### src/rtl/bnn_feat_loader.sv
// Stream loader packing feature beats into the BNN feature bus, then returning the class.
// Optional framing check on s_last is enabled by defining BNN_LOADER_LASTCHK_EN.
module bnn_feat_loader #(
  parameter int FEAT_CNT  = 128,
  parameter int FEAT_BITS = 4,
  parameter int CLASS_CNT = 6,
  parameter int INFER_LAT = 48,
  localparam int PW = (CLASS_CNT > 1) ? $clog2(CLASS_CNT) : 1
) (
  input  logic                          clk,
  input  logic                          rst,
  input  logic                          s_valid,
  output logic                          s_ready,
  input  logic [FEAT_BITS-1:0]          s_data,
  input  logic                          s_last,
  output logic [FEAT_CNT*FEAT_BITS-1:0] features,
  input  logic [PW-1:0]                 prediction,
  output logic                          m_valid,
  input  logic                          m_ready,
  output logic [PW-1:0]                 m_class,
  output logic                          busy,
  output logic                          err
);

  localparam int CW = (FEAT_CNT > 1) ? $clog2(FEAT_CNT) : 1;
  localparam int TW = (INFER_LAT > 1) ? $clog2(INFER_LAT) : 1;

  localparam logic [1:0] ST_LOAD = 2'd0;
  localparam logic [1:0] ST_WAIT = 2'd1;
  localparam logic [1:0] ST_DONE = 2'd2;

  localparam logic [CW-1:0] CNT_LAST = CW'(FEAT_CNT - 1);
  localparam logic [TW-1:0] TMR_INIT = TW'(INFER_LAT - 1);

  logic [1:0]                    state_q, state_d;
  logic [CW-1:0]                 cnt_q, cnt_d;
  logic [TW-1:0]                 timer_q, timer_d;
  logic [PW-1:0]                 mcls_q, mcls_d;
  logic                          mvalid_q, mvalid_d;
  logic                          err_q, err_d;
  logic [FEAT_CNT*FEAT_BITS-1:0] feat_q;
  logic                          accept;
  logic                          is_last;
  logic                          frame_err;
  logic                          wr_en;

  assign accept  = s_valid && (state_q == ST_LOAD);
  assign is_last = (cnt_q == CNT_LAST);

`ifdef BNN_LOADER_LASTCHK_EN
  // s_last must coincide exactly with the final slot
  assign frame_err = accept && (s_last != is_last);
`else
  logic unused_last;
  assign unused_last = s_last;
  assign frame_err   = 1'b0;
`endif

  always_comb begin
    state_d  = state_q;
    cnt_d    = cnt_q;
    timer_d  = timer_q;
    mcls_d   = mcls_q;
    mvalid_d = mvalid_q;
    err_d    = 1'b0;
    wr_en    = 1'b0;
    unique case (state_q)
      ST_LOAD: begin
        if (accept) begin
          wr_en = 1'b1;
          if (frame_err) begin
            cnt_d = '0;
            err_d = 1'b1;
          end else if (is_last) begin
            cnt_d   = '0;
            timer_d = TMR_INIT;
            state_d = ST_WAIT;
          end else begin
            cnt_d = cnt_q + 1'b1;
          end
        end
      end
      ST_WAIT: begin
        if (timer_q == '0) begin
          mcls_d   = prediction;
          mvalid_d = 1'b1;
          state_d  = ST_DONE;
        end else begin
          timer_d = timer_q - 1'b1;
        end
      end
      ST_DONE: begin
        if (m_ready) begin
          mvalid_d = 1'b0;
          state_d  = ST_LOAD;
        end
      end
      default: begin
        state_d  = ST_LOAD;
        mvalid_d = 1'b0;
      end
    endcase
  end

  always_ff @(posedge clk or negedge rst) begin
    if (!rst) begin
      state_q  <= ST_LOAD;
      cnt_q    <= '0;
      timer_q  <= '0;
      mcls_q   <= '0;
      mvalid_q <= 1'b0;
      err_q    <= 1'b0;
    end else begin
      state_q  <= state_d;
      cnt_q    <= cnt_d;
      timer_q  <= timer_d;
      mcls_q   <= mcls_d;
      mvalid_q <= mvalid_d;
      err_q    <= err_d;
    end
  end

  always_ff @(posedge clk or negedge rst) begin
    if (!rst) begin
      feat_q <= '0;
    end else if (wr_en) begin
      for (int i = 0; i < FEAT_CNT; i++) begin
        if (cnt_q == CW'(i)) feat_q[i*FEAT_BITS +: FEAT_BITS] <= s_data;
      end
    end
  end

  assign s_ready  = (state_q == ST_LOAD);
  assign busy     = (state_q == ST_WAIT) || (state_q == ST_DONE);
  assign features = feat_q;
  assign m_valid  = mvalid_q;
  assign m_class  = mcls_q;
  assign err      = err_q;

endmodule

### config.mk
export PLATFORM = asap7
export DESIGN_NAME = bnn_feat_loader
export DESIGN_NICKNAME = d
export VERILOG_FILES = /design/src/rtl/bnn_feat_loader.sv
export SDC_FILE = /design/constraint.sdc
export NUM_CORES = 1
export LEC_CHECK = 0
export ABC_AREA = 1
export BUFFER_PORTS_ARGS = -buffer_cell BUFx2_ASAP7_75t_R
export CORE_MARGIN = 1
export CORE_UTILIZATION = 50
export CORNER = TC
export CTS_CLUSTER_DIAMETER = 30
export CTS_CLUSTER_SIZE = 30
export DETAILED_ROUTE_END_ITERATION = 12
export PLACE_DENSITY = 0.73
export SLEW_MARGIN = 5
export SYNTH_ARGS = -nofsm -noshare
export SYNTH_HDL_FRONTEND = slang
export SYNTH_SLANG_ARGS = --single-unit
### constraint.sdc
# times in ps, capacitances in fF
create_clock -name clk -period 565 [get_ports clk]
set_input_delay 141.25 -clock clk [delete_from_list [all_inputs] [get_ports clk]]
set_output_delay 141.25 -clock clk [all_outputs]
set_load 0.5 [all_outputs]
==> impl_results.md, run 1 <==
* Result of the run: complete, no violations
* Placement Rows at 106
* Total via count after detailed routing at between 20000 and 30000
* Floorplan Core Area at a little over 800 µm²
* Count of cells resized by post-cts repair at 0
* Setup repair after global routing missed its margin: no
* Number of violations reported at the end of detailed-routing iteration 0 at between 500 and 600
* M3 capacity usage during global routing at 24.0%
* CTS H-tree depth at 1
* Vertical extent of the die at 30.7 µm
* Number of flip-flops and latches in the synthesized netlist at between 500 and 600
* Largest net degree at the start of global routing at 86
* GRT Util Overall at 11.9%
* Post-CTS clock slew at the launch and capture registers of the worst setup and hold paths at 25 ps
* Required time worst endpoint at 650 ps
* Worst r2r dst: features[468]
* Final hold violation count at 0
* Grt M2 use at just under 30%
* Final number of setup-violating endpoints at 0
* DIE AREA at roughly 940 µm²
* Detail Route Antenna Nets at 0
* Startpoint type of the worst setup path: flip-flop
* Min Hold Slack at 40.3 ps
* Crit path capture type: flip-flop
* Clock sinks at 531
* Setup tns final at 0 ps
* Post-CTS Hold Fix Bufs at 0
* Reg-to-reg setup timing slack at 162 ps
* Maximum number of buffers from clock root to sink at 3
* Finished Layout Cells at 3765
* Worst IR Drop VDD at 4.06 mV
* Post-layout utilization of the core at between 50 and 60%
* Number of buffers inserted by post-CTS setup repair at 0
* Average footprint of a synthesized cell at 0.163 µm²
* Cell Pwr Density at between 8000 and 9000 nW/µm²
* Top Usage Layer GRT: M2
* Area overhead of the layout relative to synthesis at 16.6%
* Length in cells of the worst reg-to-reg path at 7
* Leakage Power at 381 nW
* Reg-to-reg critical path startpoint: state_q[0]
* Vias per Instance at 7.16
* First-pass detailed-route iteration total at 6
* Diodes inserted at 0
* Effective utilization at floorplan at approximately half
* Latest clock arrival within the worst-skew pair at 97 ps
* Number of I/O pins at 531
* Root buf cell: BUFx8
* Share of post-route cells with drive strength above 1 at 22.7%
* Worst-Margin Slew at 270 ps
* Wire per inst at 2.53 µm
* Arrival @ worst endpoint at 488 ps
* Worst clock skew at around 12 ps
* Critical path class: flip-flop to flip-flop
* Total grt overflow at 0
* M4 Resource Use GR at 3.12%
* Post-detailed-route DRC marker count at 0
* Clock buffer count from CTS at 21
* FMAX at around 2500 MHz
* Global-route wire length before repair at 14.2 mm
* Total instance count after detailed placement at 3743
* CTS tree: done
* Total chip power at just under 4 mW
* Number of instances in the synthesized netlist at 2522
* Detailed placer's ending HPWL at 6.97 mm
* Distinct cell type count after synthesis at 30
* HP Class: input port to async pin
* Count of input and output buffers at 528
* Net count of the finished layout at 3512
* Warnings, synthesis at 1
* Weighted congestion at the end of routability-driven global placement at 0.569
* Register area share after synthesis at 48.9%
* Time the final worst path needs with I/O delays and setup at 403 ps
* CP Max Fanout at 13
* Tightest slew margin relative to the limit at 15.7%
* Max Cap Viol at 0
* Mapped cell area at 412 µm²
* Number of pins with negative max-slew slack in the final report at 0
* DRT Wirelength at between 9 and 10 mm
* Die width at 30.7 µm
* Number of global-route vias before repair at 23900
* Period utilization at between 70% and 80%
-- area by class of cell --
type	count	area, µm²
tap	266	7.76
fill	4227	340
clock buffer	21	6.30
inverter	544	23.9
tie	532	23.3
timing repair buffer	617	49.0
sequential	531	201
multi-input combinational	1253	169
clock inverter	1	0.350
-- power breakdown --
group / switching, mW / internal (mW) / leakage [nW]
clock: 0.351 / 0.240 / 10.1
combinational: 0.849 / 0.576 / 266
sequential: 0.290 / 1.59 / 105
-- Yosys cell counts --
library cell	n	area (µm²)
INVx1	542	23.7
DFFASRHQNx1	531	201
OAI21x1	525	61.2
NAND3x1	482	77.3
BUFx2	86	6.27
AND2x4	81	11.8
NAND2x1	56	4.90
AND2x2	43	3.76
BUFx3	42	3.67
BUFx4f	41	4.78
BUFx6f	20	2.92
NOR2x1	10	0.875
NOR3x2	10	2.92
AND3x1	7	0.612
NAND2x2	7	1.02
NOR3x1	7	1.12
XOR2x2	6	0.962
AO21x1	5	0.437
OA21x2	5	0.510
AOI21x1	4	0.467
INVx2	2	0.117
OR3x1	2	0.175
AOI22x1	1	0.146
BUFx12f	1	0.262
BUFx4	1	0.102
BUFx5	1	0.117
NAND3x2	1	0.292
NOR2x2	1	0.146
TIEHIx1	1	0.0437
TIELOx1	1	0.0437
-- worst max-delay path: stages, from the launching register on --
cell	delay, ps
DFFASRHQNx1	89
NAND3x2	69
BUFx6f	46
NOR3x2	48
BUFx6f	47
BUFx3	35
NAND3x1	19
OAI21x1	19
-- cell usage in the layout (no fill, tap or decap), drive strengths merged, types with 6 or more instances in the layout --
master / count
OAI21: 525
BUF: 638
DFFASRHQN: 531
NOR3: 17
INV: 544
XOR2: 6
TIEHI: 531
NAND3: 483
AND2: 124
AND3: 7
NAND2: 63
NOR2: 11
-- through the flow --
step	instance area [µm²]	worst slack, ps
after floorplan	435	243
after global placement	474	116
after detailed placement	474	113
after CTS	481	163
after global routing	481	150
final	481	162
-- layer usage --
metal / up-vias / wire [µm]
M7: - / 0
M6: 0 / 0
M5: 2 / 303
M4: 333 / 1200
M3: 1890 / 4640
M2: 15400 / 3380
M1: 9290 / -
-- cell families (layout without fill, tap and decap cells) --
kind of cell	count (synthesis)	after routing	synth area share, %
compound gates	540	540	15.2
simple gates	707	707	25.5
xor+xnor	6	6	0.234
flops	531	531	48.9
other cells	2	532	0.0212
buf+inv	736	1183	10.2
-- how the worst max path moves through the flow --
stage	startpoint	cells after the start	end	slack, ps
3_3_place_gp	s_valid	8	features[469]	116
6_report	state_q[0]	7	features[468]	162
4_1_cts	state_q[0]	7	features[406]	163
3_5_place_dp	s_valid	8	features[469]	113
2_1_floorplan	s_valid	6	features[368]	243
5_1_grt	state_q[0]	7	features[469]	150
-- state kept, by name, indices dropped and copies added (netlist names) --
name and cells:
m_valid 1, m_class 3, features 512, cnt_q 7, state_q 2, timer_q 6
Power figures use the tool's default switching activity.
==> run 2: changes to the inputs <==
--- a/config.mk
+++ b/config.mk
@@ -13,7 +13,7 @@
 export CTS_CLUSTER_DIAMETER = 30
 export CTS_CLUSTER_SIZE = 30
 export DETAILED_ROUTE_END_ITERATION = 12
-export PLACE_DENSITY = 0.73
+export PLACE_DENSITY = 0.76
 export SLEW_MARGIN = 5
 export SYNTH_ARGS = -nofsm -noshare
 export SYNTH_HDL_FRONTEND = slang
==> constraint.sdc (replaced) <==
# times in ps, capacitances in fF
create_clock -name clk -period 350 [get_ports clk]
set_input_delay 87.5 -clock clk [delete_from_list [all_inputs] [get_ports clk]]
set_output_delay 87.5 -clock clk [all_outputs]
set_load 0.5 [all_outputs]
==> impl_results.md, run 2 (same netlist as run 1, synthesis figures left out) <==
* Result of the run: complete, no violations
* Startpoint type of the worst setup path: flip-flop
* Setup repair after global routing missed its margin: no
* Most common library cell in the layout ignoring fill and taps: INVx1
* Largest net degree at the start of global routing at 94
* GRT Util Overall at 12.2%
* Number of pins with negative max-slew slack in the final report at 0
* Effective utilization at floorplan at 50.2%
* CTS tree: done
* Root buf cell: BUFx8
* Detailed placer's ending HPWL at 7.37 mm
* FMAX at a little over 3000 MHz
* Detail Route Antenna Nets at 0
* Final number of setup-violating endpoints at 0
* Latest clock arrival within the worst-skew pair at between 90 and 100 ps
* Diodes inserted at 0
* Placement Rows at between 100 and 150
* Tightest slew margin relative to the limit at 36.2%
* Arrival @ worst endpoint at 243 ps
* Crit path capture type: primary output
* Floorplan Core Area at 821 µm²
* Final design instance area without fill at 490 µm²
* HP Class: input port to async pin
* Share of post-route cells with drive strength above 1 at 24.2%
* Number of I/O pins at ~530
* Total grt overflow at 0
* Post-layout utilization of the core at 59.7%
* CTS H-tree depth at 1
* DRT Wirelength at 9.66 mm
* Maximum number of buffers from clock root to sink at 3
* Period utilization at between 90% and 100%
* CP Max Fanout at 5
* Final hold violation count at 0
* Total via count after detailed routing at approximately 27000
* Count of input and output buffers at 528
* Worst slack at placement at 24.4 ps
* Placed Area at approximately 480 µm²
* Time the final worst path needs with I/O delays and setup at between 300 and 400 ps
* Highest-count cells in the layout ignoring fill and taps: INVx1, DFFASRHQNx1, TIEHIx1
* Worst-Margin Slew at a little over 200 ps
* Die width at 30.7 µm
* Fin worst setup slack at 19.1 ps
* Vias per Instance at about 7.1
* Vertical extent of the die at ~31 µm
* DIE AREA at 943 µm²
* Leakage Power at 401 nW
* Weighted congestion at the end of routability-driven global placement at 0.579
* Clock buffer count from CTS at 21
* Max Cap Viol at 0
* Wire per inst at 2.52 µm
* Setup tns final at 0 ps
* Post-CTS clock slew at the launch and capture registers of the worst setup and hold paths at 22 ps
* Number of global-route vias before repair at 24600
* Required time worst endpoint at 263 ps
* Cell Pwr Density at 13100 nW/µm²
* First-pass detailed-route iteration total at 4
* Worst IR Drop VDD at 5.65 mV
* Global-route wire length before repair at 14.5 mm
* Clock sinks at 531
* Area overhead of the layout relative to synthesis at 18.9%
* Number of fill cells at 4078
* Post-detailed-route DRC marker count at 0
* Worst clock skew at between 10 and 15 ps
* Max reg flops at 512
* Number of violations reported at the end of detailed-routing iteration 0 at 641
* Net count of the finished layout at 3578
* Critical path class: flip-flop to primary output
run 2: cell count changes in the layout (fill, tap and decap cells not counted):
cell and delta:
BUFx10 +5, BUFx3 +28, BUFx6f +22, BUFx24 +5, BUFx2 +4, BUFx5 +2
run 2: worst paths after layout:
path                                    start       endpoint  slack, ps  cells past startpoint
min in group clk                      m_ready     state_q[1]         14                      3
worst min-delay path                      rst  features[139]          6                      2
worst max-delay path               state_q[1]           busy         19                      2
max in group asynchronous                 rst  features[508]        159                      3
worst max register to register       cnt_q[6]  features[366]         20                      5
worst min register to register  features[340]  features[340]         55                      1
run 2: per-layer routing:
metal	share of wire (%)	wire length (µm)	vias to the layer above	global-route usage, %
M1	-	-	9421	-
M2	34	3310	15500	29.5
M3	50	4810	1908	25.1
M4	13	1220	344	3.06
M5	3.2	308	2	2.10
M6	0.072	7	0	0
M7	0	0	-	0
run 2: per-stage QoR:
step / cells / power [mW] / hold slack, ps
after floorplan: 3052 / 4.54 / 54.8
after global placement: 3803 / 5.49 / 56.0
after detailed placement: 3803 / 5.52 / 56.5
after CTS: 3828 / 6.43 / 0.281
after global routing: 3831 / 6.62 / 6.66
final: 3831 / 6.40 / 6.28
run 2: layout make-up:
cell class	count	area, µm²	area share, %
inverter	544	23.9	4.87
multi-input combinational	1253	169	34.4
clock buffer	21	6.30	1.29
tie	532	23.3	4.75
timing repair buffer	683	58.4	11.9
clock inverter	1	0.350	0.0714
tap	266	7.76	1.58
sequential	531	201	41.1
run 2: critical path: stages (launching register included):
cell         delay [ps]
DFFASRHQNx1          85
XOR2x2               44
BUFx2                18
run 2: repair_timing:
action | CTS | global route
setup buffers | 0 | 2
endpoints found under the setup margin | 0 | 1
hold buffers | 3 | 1
resized for setup | 0 | 0
hold endpoints to repair | 11 | 1
run 2: report_power, final:
group	total [mW]	internal [mW]	switching (mW)
logic	2.41	1.01	1.39
registers	3.04	2.57	0.469
clock network	0.952	0.388	0.564
total	6.40	3.97	2.43
